Note: the PDK is modified. The flow below ran on ASAP7 with modified .lib files, in which the cells' delays, pin capacitances and power were randomly rescaled. The results are therefore not those of the original ASAP7. The other PDK files (.lef, .gds, wire RC) are unchanged.

File: config.mk
export PLATFORM = asap7
export DESIGN_NAME = pipe_add_sub
export DESIGN_NICKNAME = d
export VERILOG_FILES = /design/src/rtl/pipe_add_sub.sv
export SDC_FILE = /design/constraint.sdc
export NUM_CORES = 1
export LEC_CHECK = 0
export ABC_AREA = 0
export BC_NLDM_LIB_FILES = /design/modified/asap7sc7p5t_AO_RVT_FF_nldm_211120.lib /design/modified/asap7sc7p5t_INVBUF_RVT_FF_nldm_220122.lib /design/modified/asap7sc7p5t_OA_RVT_FF_nldm_211120.lib /design/modified/asap7sc7p5t_SIMPLE_RVT_FF_nldm_211120.lib /design/modified/asap7sc7p5t_SEQ_RVT_FF_nldm_220123.lib
export BUFFER_PORTS_ARGS = -buffer_cell BUFx2_ASAP7_75t_R
export CORE_MARGIN = 1.5
export CORE_UTILIZATION = 38
export CORNER = BC
export DETAILED_ROUTE_END_ITERATION = 8
export PLACE_DENSITY = 0.62
export SLEW_MARGIN = 0
export SYNTH_ARGS = -nofsm -noshare
export SYNTH_HDL_FRONTEND = slang
export SYNTH_SLANG_ARGS = --single-unit
export TNS_END_PERCENT = 10
File: constraint.sdc
# times in ps, capacitances in fF
create_clock -name clk -period 410 [get_ports clk]
set_clock_uncertainty 5 [all_clocks]
set_input_delay 41 -clock clk [delete_from_list [all_inputs] [get_ports clk]]
set_output_delay 41 -clock clk [all_outputs]
set_load 2 [all_outputs]
File: src/rtl/pipe_add_sub.sv
// Chunked carry-pipelined adder/subtractor with valid/ready flow control.
// Operands are skewed forward so every bit of one beat leaves together.
module pipe_add_sub #(
    parameter int WIDTH = 16,
    parameter int CHUNK = 4,
    parameter int SAT   = 0
) (
    input  logic             clk,
    input  logic             rst,
    input  logic             in_valid,
    output logic             in_ready,
    input  logic [WIDTH-1:0] a,
    input  logic [WIDTH-1:0] b,
    input  logic             m,
    output logic             out_valid,
    input  logic             out_ready,
    output logic [WIDTH-1:0] sum,
    output logic             cout,
    output logic             ovf,
    output logic             zero
);
    localparam int STAGES = WIDTH / CHUNK;

    logic adv;

    assign adv      = !out_valid || out_ready;
    assign in_ready = adv;

    genvar k;
    for (k = 0; k < STAGES; k++) begin : g_stage
        localparam int REM  = WIDTH - k * CHUNK;
        localparam int DONE = k * CHUNK;

        logic [REM-1:0]        pa;
        logic [REM-1:0]        pb;
        logic                  pc;
        logic                  pv;
        logic [CHUNK:0]        add;
        logic [DONE+CHUNK-1:0] raw;

        if (k == 0) begin : g_in
            assign pa  = a;
            assign pb  = b ^ {WIDTH{m}};
            assign pc  = m;
            assign pv  = in_valid;
            assign raw = add[CHUNK-1:0];
        end else begin : g_in
            assign pa  = g_stage[k-1].g_mid.q_a;
            assign pb  = g_stage[k-1].g_mid.q_b;
            assign pc  = g_stage[k-1].g_mid.q_c;
            assign pv  = g_stage[k-1].g_mid.q_v;
            assign raw = {add[CHUNK-1:0], g_stage[k-1].g_mid.q_s};
        end

        assign add = {1'b0, pa[CHUNK-1:0]}
                   + {1'b0, pb[CHUNK-1:0]}
                   + {{CHUNK{1'b0}}, pc};

        if (k < STAGES - 1) begin : g_mid
            // Unconsumed operand chunks shift down so chunk k+1 sits at bit 0.
            logic [REM-CHUNK-1:0]  q_a;
            logic [REM-CHUNK-1:0]  q_b;
            logic [DONE+CHUNK-1:0] q_s;
            logic                  q_c;
            logic                  q_v;

            always_ff @(posedge clk or posedge rst) begin
                if (rst) begin
                    q_a <= '0;
                    q_b <= '0;
                    q_s <= '0;
                    q_c <= 1'b0;
                    q_v <= 1'b0;
                end else if (adv) begin
                    q_a <= pa[REM-1:CHUNK];
                    q_b <= pb[REM-1:CHUNK];
                    q_s <= raw;
                    q_c <= add[CHUNK];
                    q_v <= pv;
                end
            end
        end else begin : g_last
            logic             msb_c;
            logic             ov;
            logic [WIDTH-1:0] fin;
            logic [WIDTH-1:0] q_s;
            logic             q_c;
            logic             q_v;
            logic             q_ov;
            logic             q_z;

            assign msb_c = pa[CHUNK-1] ^ pb[CHUNK-1] ^ raw[WIDTH-1];
            assign ov    = msb_c ^ add[CHUNK];

            // Overflow direction follows A's sign: A and B' share it on overflow.
            always_comb begin
                fin = raw;
                if (SAT != 0 && ov) begin
                    if (pa[CHUNK-1])
                        fin = {1'b1, {(WIDTH-1){1'b0}}};
                    else
                        fin = {1'b0, {(WIDTH-1){1'b1}}};
                end
            end

            always_ff @(posedge clk or posedge rst) begin
                if (rst) begin
                    q_s  <= '0;
                    q_c  <= 1'b0;
                    q_v  <= 1'b0;
                    q_ov <= 1'b0;
                    q_z  <= 1'b0;
                end else if (adv) begin
                    q_s  <= fin;
                    q_c  <= add[CHUNK];
                    q_v  <= pv;
                    q_ov <= ov;
                    q_z  <= (fin == '0);
                end
            end
        end
    end

    assign out_valid = g_stage[STAGES-1].g_last.q_v;
    assign sum       = g_stage[STAGES-1].g_last.q_s;
    assign cout      = g_stage[STAGES-1].g_last.q_c;
    assign ovf       = g_stage[STAGES-1].g_last.q_ov;
    assign zero      = g_stage[STAGES-1].g_last.q_z;

endmodule

File: asap7_excerpts/config.mk
# From asap7/config.mk (excerpt)
# The design's config.mk overrides what is set with ?=.
export DONT_USE_CELLS          = *x1p*_ASAP7* *xp*_ASAP7*
export DONT_USE_CELLS          += SDF* ICG*
export PLACE_DENSITY ?= 0.60
export MIN_ROUTING_LAYER       ?= M2
export MIN_CLK_ROUTING_LAYER   ?= M4
export MAX_ROUTING_LAYER       ?= M7
File: asap7_excerpts/tech.lef
# From asap7/lef/asap7_tech_1x_201209.lef (excerpt)
LAYER M2
  TYPE ROUTING ;
  DIRECTION HORIZONTAL ;
  WIDTH 0.018 ;
  PITCH 0.045 0.036 ;
END M2
LAYER M3
  TYPE ROUTING ;
  DIRECTION VERTICAL ;
  PITCH 0.036 ;
  WIDTH 0.018 ;
END M3
LAYER M4
  TYPE ROUTING ;
  DIRECTION HORIZONTAL ;
  PITCH 0.048 ;
  WIDTH 0.024 ;
END M4
LAYER M5
  TYPE ROUTING ;
  DIRECTION VERTICAL ;
  PITCH 0.048 ;
  WIDTH 0.024 ;
END M5
LAYER M6
  TYPE ROUTING ;
  DIRECTION HORIZONTAL ;
  PITCH 0.064 ;
  WIDTH 0.032 ;
END M6
LAYER M7
  TYPE ROUTING ;
  DIRECTION VERTICAL ;
  PITCH 0.064 ;
  WIDTH 0.032 ;
  TYPE ROUTING ;
  DIRECTION VERTICAL ;
END M7
# From asap7/lef/asap7sc7p5t_28_R_1x_220121a.lef (excerpt)
SITE asap7sc7p5t
  CLASS CORE ;
  SIZE 0.054 BY 0.270 ;
END asap7sc7p5t
File: asap7_excerpts/setRC.tcl
# From asap7/setRC.tcl (excerpt)
# kohm/um and fF/um, for estimates until the routed wires are extracted.
set_layer_rc -layer M2 -resistance 4.62311E-02 -capacitance 1.84542E-01
set_layer_rc -layer M3 -resistance 3.63251E-02 -capacitance 1.53955E-01
set_layer_rc -layer M4 -resistance 2.03083E-02 -capacitance 1.89434E-01
set_layer_rc -layer M5 -resistance 1.93005E-02 -capacitance 1.71593E-01
set_layer_rc -layer M6 -resistance 1.18619E-02 -capacitance 1.76146E-01
set_layer_rc -layer M7 -resistance 1.25311E-02 -capacitance 1.47030E-01
set_wire_rc -signal -resistance 3.23151E-02 -capacitance 1.73323E-01
set_wire_rc -clock -resistance 5.13971E-02 -capacitance 1.44549E-01
File: asap7_excerpts/modified/cells.lib
/* modified .lib: these are not the original PDK's values */
/* An excerpt, not the whole library; the values are the modified ones that the flow read. It holds,
   for a selection of cell families, the type with the most total area after synthesis of run 1.
   Some cells of the worst setup path after synthesis of run 1 are included. Delay tables are given
   for some arcs of that path, cut to the rows and columns near its slews and loads. Where several
   tables fit an arc's edges, the slowest sets its delay; tables that set no delay on this path are
   left out. Further tables are examples, with their first few index points only. Units and nominal
   conditions, the same in each file, are given once. Other cells, attributes and tables are
   omitted. */
/* /design/modified/asap7sc7p5t_AO_RVT_FF_nldm_211120.lib (modified) */
library (asap7sc7p5t_AO_RVT_FF_nldm_211120) {
  delay_model : table_lookup;
  capacitive_load_unit (1,ff);
  leakage_power_unit : "1pW";
  time_unit : "1ps";
  voltage_unit : "1V";
  nom_voltage : 0.77;
  lu_table_template (delay_template_7x7_x1) {
    variable_1 : input_net_transition;
    variable_2 : total_output_net_capacitance;
  }
  power_lut_template (power_template_7x7_x1) {
    variable_1 : input_transition_time;
    variable_2 : total_output_net_capacitance;
  }
  cell (AO21x2_ASAP7_75t_R) {
    area : 0.10206;
    pin (Y) {
      direction : output;
      function : "(A1 * A2) + (B)";
      max_capacitance : 92.16;
      timing () {
        related_pin : "B";
        timing_sense : positive_unate;
        timing_type : combinational;
        when : "(!A1 * A2)";
        cell_rise (delay_template_7x7_x1) {
          index_1 ("10, 20");
          index_2 ("1.44, 2.88");
          values ( \
            "12.7263, 14.8745", \
            "15.1776, 17.352" \
          );
        }
      }
    }
    pin (A1) {
      direction : input;
      capacitance : 0.669206;
    }
    pin (A2) {
      direction : input;
      capacitance : 0.686403;
    }
    pin (B) {
      direction : input;
      capacitance : 0.686676;
    }
  }
  cell (AOI21x1_ASAP7_75t_R) {
    area : 0.11664;
    leakage_power () {
      value : 92.9115;
    }
    pin (Y) {
      direction : output;
      function : "(!A1 * !B) + (!A2 * !B)";
      max_capacitance : 23.04;
      internal_power () {
        related_pin : "B";
        when : "(!A1 * !A2)";
        rise_power (power_template_7x7_x1) {
          index_1 ("5, 10, 20");
          index_2 ("0.36, 0.72, 1.44");
          values ( \
            "0.493696, 0.500965, 0.508519", \
            "0.485388, 0.48942, 0.496534", \
            "0.49184, 0.493283, 0.495871" \
          );
        }
      }
    }
    pin (A1) {
      direction : input;
      capacitance : 1.33897;
    }
    pin (A2) {
      direction : input;
      capacitance : 1.17695;
    }
    pin (B) {
      direction : input;
      capacitance : 1.34095;
    }
  }
}
/* /design/modified/asap7sc7p5t_INVBUF_RVT_FF_nldm_220122.lib (modified) */
library (asap7sc7p5t_INVBUF_RVT_FF_nldm_211120) {
  lu_table_template (delay_template_7x7_x1) {
    variable_1 : input_net_transition;
    variable_2 : total_output_net_capacitance;
  }
  cell (BUFx2_ASAP7_75t_R) {
    area : 0.0729;
    leakage_power () {
      value : 85.239;
    }
    pin (Y) {
      direction : output;
      function : "A";
      max_capacitance : 92.16;
      timing () {
        related_pin : "A";
        timing_sense : positive_unate;
        timing_type : combinational;
        cell_rise (delay_template_7x7_x1) {
          index_1 ("5, 10, 20");
          index_2 ("1.44, 2.88");
          values ( \
            "12.7047, 14.9943", \
            "14.2312, 16.5151", \
            "16.9366, 19.2062" \
          );
        }
      }
    }
    pin (A) {
      direction : input;
      capacitance : 0.588583;
    }
  }
  cell (INVx1_ASAP7_75t_R) {
    area : 0.04374;
    leakage_power () {
      value : 60.34;
    }
    pin (Y) {
      direction : output;
      function : "!A";
      max_capacitance : 46.08;
      timing () {
        related_pin : "A";
        timing_sense : negative_unate;
        timing_type : combinational;
        cell_rise (delay_template_7x7_x1) {
          index_1 ("10, 20");
          index_2 ("1.44, 2.88");
          values ( \
            "8.33379, 11.9588", \
            "10.9769, 15.2706" \
          );
        }
      }
    }
    pin (A) {
      direction : input;
      capacitance : 0.793111;
    }
  }
}
/* /design/modified/asap7sc7p5t_OA_RVT_FF_nldm_211120.lib (modified) */
library (asap7sc7p5t_OA_RVT_FF_nldm_211120) {
  lu_table_template (delay_template_7x7_x1) {
    variable_1 : input_net_transition;
    variable_2 : total_output_net_capacitance;
  }
  cell (OA21x2_ASAP7_75t_R) {
    area : 0.10206;
    leakage_power () {
      value : 222.579;
    }
    pin (Y) {
      direction : output;
      function : "(A1 * B) + (A2 * B)";
      max_capacitance : 92.16;
      timing () {
        related_pin : "A1";
        timing_sense : positive_unate;
        timing_type : combinational;
        cell_rise (delay_template_7x7_x1) {
          index_1 ("5, 10, 20");
          index_2 ("1.44, 2.88, 5.76");
          values ( \
            "16.0957, 18.7, 23.1608", \
            "17.5997, 20.2046, 24.662", \
            "20.4832, 23.0613, 27.5096" \
          );
        }
      }
    }
    pin (A1) {
      direction : input;
      capacitance : 0.649275;
    }
    pin (A2) {
      direction : input;
      capacitance : 0.680915;
    }
    pin (B) {
      direction : input;
      capacitance : 0.668137;
    }
  }
}
/* /design/modified/asap7sc7p5t_SIMPLE_RVT_FF_nldm_211120.lib (modified) */
library (asap7sc7p5t_SIMPLE_RVT_FF_nldm_250407) {
  lu_table_template (delay_template_7x7) {
    variable_1 : input_net_transition;
    variable_2 : total_output_net_capacitance;
  }
  power_lut_template (power_template_7x7) {
    variable_1 : input_transition_time;
    variable_2 : total_output_net_capacitance;
  }
  cell (AND2x2_ASAP7_75t_R) {
    area : 0.08748;
    cell_leakage_power : 106.926;
    leakage_power () {
      value : 106.926;
    }
    pin (Y) {
      direction : output;
      function : "(A * B)";
      max_capacitance : 92.16;
      internal_power () {
        related_pin : "B";
        rise_power (power_template_7x7) {
          index_1 ("5, 10");
          index_2 ("1.44, 2.88");
          values ( \
            "0.923958, 0.954813", \
            "0.909987, 0.936957" \
          );
        }
      }
    }
    pin (A) {
      direction : input;
      capacitance : 0.62208;
    }
    pin (B) {
      direction : input;
      capacitance : 0.634712;
    }
  }
  cell (AND5x1_ASAP7_75t_R) {
    area : 0.11664;
    pin (Y) {
      direction : output;
      function : "(A * B * C * D * E)";
      max_capacitance : 368.64;
      timing () {
        related_pin : "E";
        timing_sense : positive_unate;
        timing_type : combinational;
        cell_rise (delay_template_7x7) {
          index_1 ("5, 10, 20");
          index_2 ("5.76, 11.52, 23.04");
          values ( \
            "48.8813, 66.8631, 101.298", \
            "49.6038, 67.5839, 102.027", \
            "50.7475, 68.7267, 103.175" \
          );
        }
      }
    }
    pin (A) {
      direction : input;
      capacitance : 0.622359;
    }
    pin (B) {
      direction : input;
      capacitance : 0.573143;
    }
    pin (C) {
      direction : input;
      capacitance : 0.571589;
    }
    pin (D) {
      direction : input;
      capacitance : 0.571234;
    }
    pin (E) {
      direction : input;
      capacitance : 0.616446;
    }
  }
  cell (FAx1_ASAP7_75t_R) {
    area : 0.20412;
    cell_leakage_power : 261.774;
    leakage_power () {
      value : 261.774;
    }
    pin (CON) {
      direction : output;
      function : "(!A * !B) + (!A * !CI) + (!B * !CI)";
      max_capacitance : 46.08;
    }
    pin (SN) {
      direction : output;
      function : "(A * B * !CI) + (A * !B * CI) + (!A * B * CI) + (!A * !B * !CI)";
      max_capacitance : 46.08;
    }
    pin (A) {
      direction : input;
      capacitance : 1.98198;
    }
    pin (B) {
      direction : input;
      capacitance : 2.17472;
    }
    pin (CI) {
      direction : input;
      capacitance : 1.60175;
    }
  }
  cell (MAJx2_ASAP7_75t_R) {
    area : 0.13122;
    pin (Y) {
      direction : output;
      function : "(A * B) + (A * C) + (B * C)";
      max_capacitance : 92.16;
      timing () {
        related_pin : "C";
        timing_sense : positive_unate;
        timing_type : combinational;
        when : "(!A * B)";
        cell_fall (delay_template_7x7) {
          index_1 ("10, 20, 40, 80, 160");
          index_2 ("1.44, 2.88");
          values ( \
            "28.5408, 32.0244", \
            "31.8869, 35.3631", \
            "37.2847, 40.8535", \
            "45.0604, 48.8297", \
            "56.3965, 60.4614" \
          );
        }
      }
    }
    pin (A) {
      direction : input;
      capacitance : 0.640286;
    }
    pin (B) {
      direction : input;
      capacitance : 1.21318;
    }
    pin (C) {
      direction : input;
      capacitance : 1.04475;
    }
  }
  cell (NAND2x1_ASAP7_75t_R) {
    area : 0.08748;
    cell_leakage_power : 74.4833;
    leakage_power () {
      value : 74.4833;
    }
    pin (Y) {
      direction : output;
      function : "(!A) + (!B)";
      max_capacitance : 46.08;
      timing () {
        related_pin : "A";
        timing_sense : negative_unate;
        timing_type : combinational;
        cell_rise (delay_template_7x7) {
          index_1 ("5, 10");
          index_2 ("0.72, 1.44, 2.88");
          values ( \
            "8.14269, 10.2451, 14.3318", \
            "9.86368, 11.9786, 16.0931" \
          );
        }
      }
    }
    pin (A) {
      direction : input;
      capacitance : 0.960292;
    }
    pin (B) {
      direction : input;
      capacitance : 0.961689;
    }
  }
  cell (NOR2x1_ASAP7_75t_R) {
    area : 0.08748;
    cell_leakage_power : 44.4967;
    leakage_power () {
      value : 44.4967;
    }
    pin (Y) {
      direction : output;
      function : "(!A * !B)";
      max_capacitance : 46.08;
      timing () {
        related_pin : "A";
        timing_sense : negative_unate;
        timing_type : combinational;
        cell_rise (delay_template_7x7) {
          index_1 ("5, 10, 20");
          index_2 ("0.72, 1.44, 2.88");
          values ( \
            "5.69748, 7.28375, 10.3863", \
            "6.72087, 8.35777, 11.4758", \
            "8.03932, 9.99096, 13.4556" \
          );
        }
      }
    }
    pin (A) {
      direction : input;
      capacitance : 1.31822;
    }
    pin (B) {
      direction : input;
      capacitance : 1.33607;
    }
  }
  cell (TIEHIx1_ASAP7_75t_R) {
    area : 0.04374;
    cell_leakage_power : 0.890791;
    leakage_power () {
      value : 0.890791;
    }
    pin (H) {
      direction : output;
      function : "1";
    }
  }
  cell (XOR2x2_ASAP7_75t_R) {
    area : 0.16038;
    cell_leakage_power : 198.727;
    leakage_power () {
      value : 198.727;
    }
    pin (Y) {
      direction : output;
      function : "(A * !B) + (!A * B)";
      max_capacitance : 92.16;
      timing () {
        related_pin : "A";
        timing_sense : non_unate;
        timing_type : combinational;
        cell_rise (delay_template_7x7) {
          index_1 ("5, 10, 20");
          index_2 ("1.44, 2.88, 5.76");
          values ( \
            "25.818, 28.7075, 33.6262", \
            "27.458, 30.3521, 35.2698", \
            "30.3102, 33.2067, 38.1275" \
          );
        }
      }
    }
    pin (A) {
      direction : input;
      capacitance : 1.06553;
    }
    pin (B) {
      direction : input;
      capacitance : 1.15746;
    }
  }
}
/* /design/modified/asap7sc7p5t_SEQ_RVT_FF_nldm_220123.lib (modified) */
library (asap7sc7p5t_SEQ_RVT_FF_nldm_220123) {
  lu_table_template (delay_template_7x7) {
    variable_1 : input_net_transition;
    variable_2 : total_output_net_capacitance;
  }
  power_lut_template (passive_power_template_7x1) {
    variable_1 : input_transition_time;
  }
  cell (DFFASRHQNx1_ASAP7_75t_R) {
    area : 0.37908;
    leakage_power () {
      value : 284.1;
    }
    pin (QN) {
      direction : output;
      function : "IQN";
      max_capacitance : 46.08;
      timing () {
        related_pin : "CLK";
        timing_sense : non_unate;
        timing_type : rising_edge;
        cell_fall (delay_template_7x7) {
          index_1 ("5, 10");
          index_2 ("0.72, 1.44");
          values ( \
            "37.2528, 41.2495", \
            "38.8157, 42.8175" \
          );
        }
      }
    }
    pin (CLK) {
      direction : input;
      capacitance : 0.477994;
      internal_power () {
        when : "(!D * !RESETN * !SETN * !QN)";
        rise_power (passive_power_template_7x1) {
          index_1 ("5, 10, 20");
          values ( \
            "0.344535, 0.33955, 0.334721" \
          );
        }
      }
    }
    pin (D) {
      direction : input;
      capacitance : 0.592258;
    }
    pin (RESETN) {
      direction : input;
      capacitance : 0.762764;
    }
    pin (SETN) {
      direction : input;
      capacitance : 1.10624;
    }
    ff (IQN,IQNN) {
      clear : "!SETN";
      clocked_on : "CLK";
      next_state : "!D";
      preset : "!RESETN";
    }
  }
}
Results with the modified .lib:
Cells and area after synthesis of run 1, for the excerpt's cell types
{"lib_cell": "DFFASRHQNx1", "n": 98, "total_area_um2": 37.150}
{"lib_cell": "AOI21x1", "n": 36, "total_area_um2": 4.199}
{"lib_cell": "AND2x2", "n": 41, "total_area_um2": 3.587}
{"lib_cell": "NOR2x1", "n": 31, "total_area_um2": 2.712}
{"lib_cell": "OA21x2", "n": 26, "total_area_um2": 2.654}
{"lib_cell": "XOR2x2", "n": 16, "total_area_um2": 2.566}
{"lib_cell": "FAx1", "n": 12, "total_area_um2": 2.449}
{"lib_cell": "NAND2x1", "n": 27, "total_area_um2": 2.362}
{"lib_cell": "INVx1", "n": 42, "total_area_um2": 1.837}
{"lib_cell": "BUFx2", "n": 16, "total_area_um2": 1.166}
{"lib_cell": "MAJx2", "n": 6, "total_area_um2": 0.787}
{"lib_cell": "AND5x1", "n": 1, "total_area_um2": 0.117}
{"lib_cell": "AO21x2", "n": 1, "total_area_um2": 0.102}
{"lib_cell": "TIEHIx1", "n": 1, "total_area_um2": 0.044}
{"lib_cell": "other types (7)", "n": 54, "total_area_um2": 5.307}
{"lib_cell": "total", "n": 408, "total_area_um2": 67.039}

Slew, load and delay along the worst setup path after synthesis of run 1
Ideal clock, no wire load.
{"block": "synth_launch", "path_kind": "flip-flop to flip-flop", "launch_clock_arrival_ps": 0.0}
{"lib_cell": "DFFASRHQNx1", "arc": "CLK -> QN", "edge_in_out": "rise -> fall", "input_transition_ps": 0.0, "load_fF": 0.79, "cell_delay_ps": 36.1, "t_out_ps": 36.1}
{"lib_cell": "INVx1", "arc": "A -> Y", "edge_in_out": "fall -> rise", "input_transition_ps": 15.1, "load_fF": 2.81, "cell_delay_ps": 13.5, "t_out_ps": 49.6}
{"lib_cell": "FAx1", "arc": "B -> CON", "edge_in_out": "rise -> fall", "input_transition_ps": 18.9, "load_fF": 2.65, "cell_delay_ps": 33.2, "t_out_ps": 82.8}
{"lib_cell": "MAJx2", "arc": "C -> Y", "edge_in_out": "fall -> fall", "input_transition_ps": 47.8, "load_fF": 1.04, "cell_delay_ps": 37.8, "t_out_ps": 120.6}
{"lib_cell": "MAJx2", "arc": "C -> Y", "edge_in_out": "fall -> fall", "input_transition_ps": 11.5, "load_fF": 1.94, "cell_delay_ps": 30.2, "t_out_ps": 150.8}
{"lib_cell": "INVx1", "arc": "A -> Y", "edge_in_out": "fall -> rise", "input_transition_ps": 14.2, "load_fF": 1.60, "cell_delay_ps": 9.9, "t_out_ps": 160.7}
{"lib_cell": "FAx1", "arc": "CI -> CON", "edge_in_out": "rise -> fall", "input_transition_ps": 12.6, "load_fF": 2.00, "cell_delay_ps": 25.5, "t_out_ps": 186.2}
{"lib_cell": "FAx1", "arc": "CON -> SN", "edge_in_out": "fall -> rise", "input_transition_ps": 40.5, "load_fF": 1.63, "cell_delay_ps": 30.3, "t_out_ps": 216.5}
{"lib_cell": "AND4x1", "arc": "C -> Y", "edge_in_out": "rise -> rise", "input_transition_ps": 55.9, "load_fF": 0.62, "cell_delay_ps": 30.0, "t_out_ps": 246.5}
{"lib_cell": "AND5x1", "arc": "E -> Y", "edge_in_out": "rise -> rise", "input_transition_ps": 11.9, "load_fF": 0.69, "cell_delay_ps": 34.0, "t_out_ps": 280.5}
{"lib_cell": "AND4x1", "arc": "D -> Y", "edge_in_out": "rise -> rise", "input_transition_ps": 13.9, "load_fF": 0.68, "cell_delay_ps": 25.3, "t_out_ps": 305.8}
{"lib_cell": "AO21x2", "arc": "B -> Y", "edge_in_out": "rise -> rise", "input_transition_ps": 11.5, "load_fF": 0.59, "cell_delay_ps": 11.8, "t_out_ps": 317.6}
{"block": "synth_path_end", "arrival_ps": 317.6, "required_ps": 390.1, "setup_slack_ps": 72.5}

Results with the modified .lib:
==> out/metrics.yaml, run 1 <==
global_routing:
  grt_max_degree: 63
  grt_overflow: 0
  grt_pass1_vias: 3646
  global_route.usage.total_pct: 5.09
  grt_pass1_wl_mm: 1.76
cts:
  clock_path_buffers: 2
  cts_tree: "done"
  htreeDepth: 3
  root_buffer: "BUFx4"
  postCtsSetupBuffers: 0
  clk_pin_slew_ps: 19
  cts_inserted_buffers: 9
  clock_latency_ps: 47
  clock-sinks: 98
route:
  vias: 3779
  drt-total-wl_mm: 1.04
  postRouteAntennaNets: 0
  wl_m4_um: 66
  dr.pass1.iters: 2
  wl_per_cell_um: 1.56
  post_drt_via_cell_ratio: 5.66
  initialDrtViolationCount: 130
  wl_m2_um: 452
  wl_m3_um: 466
  drcViolationCount: 0
yosys:
  yosys.area.top_type: "DFFASRHQNx1"
  ys_ff_latch: 98
  synth-xor-area-share_pct: 5.50
  yosys_warnings: 1
  synth_top_area_share_pct: 55.4
  synth_compound_area_share_pct: 14.9
  synthCells: 408
  avgSynthCellArea_um2: 0.164
  syn_area_um2: 67.0
  synth_cell_type_count: 21
  synth_fa_ha_area_share_pct: 4.83
  seq_area_frac_synth_pct: 55.4
  yosysMostFrequentCell: "DFFASRHQNx1"
  synth_simple_gate_area_share_pct: 13.7
  synthTopCellsByCount: "DFFASRHQNx1, INVx1, AND2x2, AOI21x1, AO21x1"
  synth_ff_type: "DFFASRHQNx1"
  yosys-top-cells-area: "DFFASRHQNx1, AOI21x1, AND2x2"
  async_flop_share_pct: 100
  synth_comb_area_leader: "compound AO/OA/AOI/OAI gates"
floorplan:
  row_count: 48
  io_pins: 58
  design.core.area_um2: 171
  die_w_um: 16.3
  initial_core_util_pct: 39.1
  die_y_um: 16.3
  dieArea_um2: 265
final_layout:
  layout-drive-gt1-share_pct: 33.0
  fillers: 903
  syn2layout_area_growth_pct: 18.6
  finalNetCount: 617
  antenna_cells: 0
  ff_latch_area_um2: 37.1
  multiInputGateArea_um2: 26.1
  finalNonFillerCells: 668
timing:
  setup-tns-final_ps: 0
  tightest_slew_ps: 199
  hold_slack_ps: 9.40
  maxClockFrequency_mhz: 2830
  slew_headroom_pct: 37.9
  finalCriticalPeriod_ps: 353
  setup_violations: 0
  hold_viol: 0
  drv_slew: 0
  rsz0062_at_grt: "no"
  min_period_over_period_pct: 86.1
power_and_ir_drop:
  p_per_area_nw_per_um2: 22400
  leakage_uw: 0.0485
  ir_drop_uv: 4260
placed_design:
  io_buffers: 57
  gp_congestion: 0.509
  dp_hpwl_um: 751
  placedCellCount: 640
status:
  run_status: "finished clean"
critical_path:
  cp_data_arrival_time_ps: 383
  start_kind: "flip-flop"
  rrSetupSlack_ps: 57
  cp_max_fo: 2
  cp.required_ps: 440
  criticalPathCategory: "reg -> reg"
  end_kind: "flip-flop"
hold_path:
  min_path_type: "in -> reg"
run:
  drv_cap: 0
[layout by cell type (no fill, tap or decap), types with 3 or more instances in the layout]
cell          n
AND2x2       41
AND4x1        3
AO21x1       35
AOI21x1      36
BUFx2        73
BUFx4         9
BUFx6f        4
DFFASRHQNx1  98
FAx1         12
INVx1        41
INVx3         3
MAJx2         6
NAND2x1      27
NOR2x1       31
OA21x2       26
TIEHIx1      98
XNOR2x2       7
XOR2x2       16
[final timing paths]
kind	startpoint	end	cells after the start
worst max-delay path	g_stage[2].g_mid.q_b[0]	zero	10
worst min-delay path	a[15]	g_stage[0].g_mid.q_a[11]	3
worst max register to register	g_stage[2].g_mid.q_b[0]	zero	10
worst min register to register	g_stage[2].g_mid.q_v	out_valid	1
max in group asynchronous	rst	g_stage[2].g_mid.q_s[5]	3
min in group asynchronous	rst	sum[11]	2
[critical path: stages, from the launching register on]
cell and delay [ps]:
DFFASRHQNx1 43, INVx1 15, FAx1 36, MAJx2 39
MAJx2 31, INVx1 10, FAx1 59, AND4x1 31
AND5x1 34, AND4x1 26, AO21x2 12
[what timing repair did]
item | in CTS | in global routing
gates resized for setup | 0 | 0
hold endpoints to repair | 13 | 0
hold buffers | 13 | 0
[final cells by class]
| cell class | count | share of cell area [%] |
|---|---|---|
| clock buffers | 13 | 1.65 |
| clock inverters | 2 | 0.183 |
| inverters | 43 | 2.42 |
| multi-input cells | 243 | 32.8 |
| flip-flops and latches | 98 | 46.7 |
| well taps | 96 | 3.52 |
| tie cells | 98 | 5.39 |
| repair buffers | 75 | 7.26 |
[stage by stage]
stage	util, %	setup slack, ps	cell area, um^2	power, uW
2_1_floorplan	-	72.5	71.3	1490
6_report	46.4	57.0	79.5	1780
3_5_place_dp	45.0	59.2	77.1	1600
4_1_cts	46.4	55.1	79.5	1790
5_1_grt	46.4	43.9	79.5	1850
3_3_place_gp	45.0	67.1	77.1	1590
[sequential cells by signal, indices dropped and copies added, names as in the netlist]
signal,cells
g_stage.g_mid.q_a,24
g_stage.g_mid.q_b,24
g_stage.g_mid.q_c,3
g_stage.g_mid.q_v,3
sum,16
g_stage.g_mid.q_s,24
out_valid,1
ovf,1
zero,1
cout,1
[cells by family (layout without fill, tap and decap cells)]
family,after synthesis,in the layout
AND/OR/NAND/NOR,104,104
adder cells (fa/ha/maj),18,18
flip-flops,98,98
other,1,98
XOR/XNOR,23,23
AO/OA/AOI/OAI,98,98
buffers and inverters,66,133
[per-layer routing]
metal / share of wire [%] / vias to the layer above / global-route usage (%)
M7: 0 / - / 0
M1: - / 1472 / -
M3: 45 / 117 / 9.16
M6: 0 / 0 / 0
M2: 44 / 2150 / 11.9
M5: 5.1 / 2 / 2.16
M4: 6.4 / 38 / 1.88
[report_power, final]
group	switching [uW]	leakage [uW]	internal (uW)
combinational	341	0.0299	512
clock	109	0.00113	90.8
sequential	122	0.0175	604
total	572	0.0485	1210
Note: power is estimated with default switching activity, not from simulation.
==> run 2, diff against run 1 <==
--- a/config.mk
+++ b/config.mk
@@ -8,11 +8,12 @@
 export ABC_AREA = 0
 export BC_NLDM_LIB_FILES = /design/modified/asap7sc7p5t_AO_RVT_FF_nldm_211120.lib /design/modified/asap7sc7p5t_INVBUF_RVT_FF_nldm_220122.lib /design/modified/asap7sc7p5t_OA_RVT_FF_nldm_211120.lib /design/modified/asap7sc7p5t_SIMPLE_RVT_FF_nldm_211120.lib /design/modified/asap7sc7p5t_SEQ_RVT_FF_nldm_220123.lib
 export BUFFER_PORTS_ARGS = -buffer_cell BUFx2_ASAP7_75t_R
+export CORE_ASPECT_RATIO = 0.75
 export CORE_MARGIN = 1.5
-export CORE_UTILIZATION = 38
+export CORE_UTILIZATION = 50
 export CORNER = BC
 export DETAILED_ROUTE_END_ITERATION = 8
-export PLACE_DENSITY = 0.62
+export PLACE_DENSITY = 0.75
 export SLEW_MARGIN = 0
 export SYNTH_ARGS = -nofsm -noshare
 export SYNTH_HDL_FRONTEND = slang
Results with the modified .lib:
==> out/metrics.yaml, run 2 (synthesis results as in run 1) <==
status:
  run_status: "finished clean"
timing:
  rsz0062_at_grt: "no"
  drv_slew: 0
  finalCriticalPeriod_ps: 354
  setup_violations: 0
  setup-tns-final_ps: 0
  hold_viol: 0
  hold_slack_ps: 10.1
  maxClockFrequency_mhz: 2820
  tightest_slew_ps: 225
  slew_headroom_pct: 29.8
  min_period_over_period_pct: 86.4
critical_path:
  cp.required_ps: 438
  end_kind: "flip-flop"
  cp_data_arrival_time_ps: 382
  start_kind: "flip-flop"
  criticalPathCategory: "reg -> reg"
  cp_max_fo: 2
route:
  drcViolationCount: 0
  drt-total-wl_mm: 1.03
  initialDrtViolationCount: 140
  wl_m3_um: 446
  postRouteAntennaNets: 0
  wl_per_cell_um: 1.59
  wl_m2_um: 440
  wl_m4_um: 107
  dr.pass1.iters: 3
  post_drt_via_cell_ratio: 6.00
  vias: 3870
run:
  drv_cap: 0
final_layout:
  reg_top3: "g_stage.g_mid.q_a x24, g_stage.g_mid.q_b x24, g_stage.g_mid.q_s x24"
  final_util_pct: 61.2
  syn2layout_area_growth_pct: 18.4
  finalNonFillerCells: 645
  mostFrequentLayoutCells: "DFFASRHQNx1, TIEHIx1, BUFx2"
  layout-drive-gt1-share_pct: 33.2
  fillers: 703
  finalNetCount: 617
  antenna_cells: 0
  final_area_um2: 79.3
global_routing:
  grt_pass1_vias: 3635
  grt_pass1_wl_mm: 1.72
  global_route.usage.total_pct: 6.22
  grt_overflow: 0
  grt_max_degree: 69
power_and_ir_drop:
  leakage_uw: 0.0489
  ir_drop_uv: 5990
  p_per_area_nw_per_um2: 23200
cts:
  cts_inserted_buffers: 9
  holdBufCountCts: 13
  clock_path_buffers: 2
  clock_latency_ps: 48
  clk_pin_slew_ps: 19
  clock-sinks: 98
  cts_resized: 0
  postCtsSetupBuffers: 0
  root_buffer: "BUFx4"
  htreeDepth: 3
  cts_tree: "done"
floorplan:
  initial_core_util_pct: 51.7
  io_pins: 58
  design.core.area_um2: 130
  row_count: 36
  die_w_um: 16.4
  die_y_um: 13.0
  dieArea_um2: 213
placed_design:
  dp_hpwl_um: 741
  placedCellCount: 616
  io_buffers: 57
  place_area_um2: 76.3
  gp_congestion: 0.527
hold_path:
  min_path_type: "in -> reg"
## run 2: layout make-up
class,instances,area [um^2],share of cell area [%]
tie,98,4.29,5.40
inverter,43,1.92,2.43
timing repair buffer,75,5.72,7.20
clock buffer,16,2.06,2.59
tap,72,2.10,2.65
multi-input combinational,243,26.1,32.9
sequential,98,37.1,46.8
## run 2: power breakdown
group	switching [uW]	leakage [uW]	total, uW	internal (uW)
sequential	124	0.0175	729	605
combinational	346	0.0298	858	512
clock	108	0.00165	257	149
total	578	0.0489	1840	1270
## run 2: per-layer routing
layer  share of wire, %  vias up  track usage (%)
M5                  3.1        0             1.83
M7                    0        -                0
M1                    -     1472                -
M2                   43     2152             15.9
M4                   10       31             2.75
M3                   43      215             10.5
M6                    0        0                0
## run 2: worst paths after layout
check | start | endpoint | slack, ps | cells after the start
setup / recovery | g_stage[2].g_mid.q_b[0] | zero | 56 | 10
hold / removal | a[14] | g_stage[0].g_mid.q_a[10] | 10 | 3
setup reg to reg | g_stage[2].g_mid.q_b[0] | zero | 56 | 10
hold reg to reg | g_stage[1].g_mid.q_s[0] | g_stage[2].g_mid.q_s[0] | 31 | 1
max in group asynchronous | rst | g_stage[0].g_mid.q_b[5] | 284 | 3
min in group asynchronous | rst | g_stage[2].g_mid.q_s[3] | 24 | 2
## run 2: critical path: stages, from the launching register on
cell         delay, ps
DFFASRHQNx1         42
INVx1               14
FAx1                37
MAJx2               39
MAJx2               30
INVx1               10
FAx1                59
AND4x1              31
AND5x1              34
AND4x1              26
AO21x2              12
## run 2: through the flow
step	setup slack (ps)	total power, uW
finish	55.9	1840
floorplan	72.5	1490
global route	48.7	1900
CTS	56.8	1850
detailed placement	60.1	1600
global placement	67.4	1590
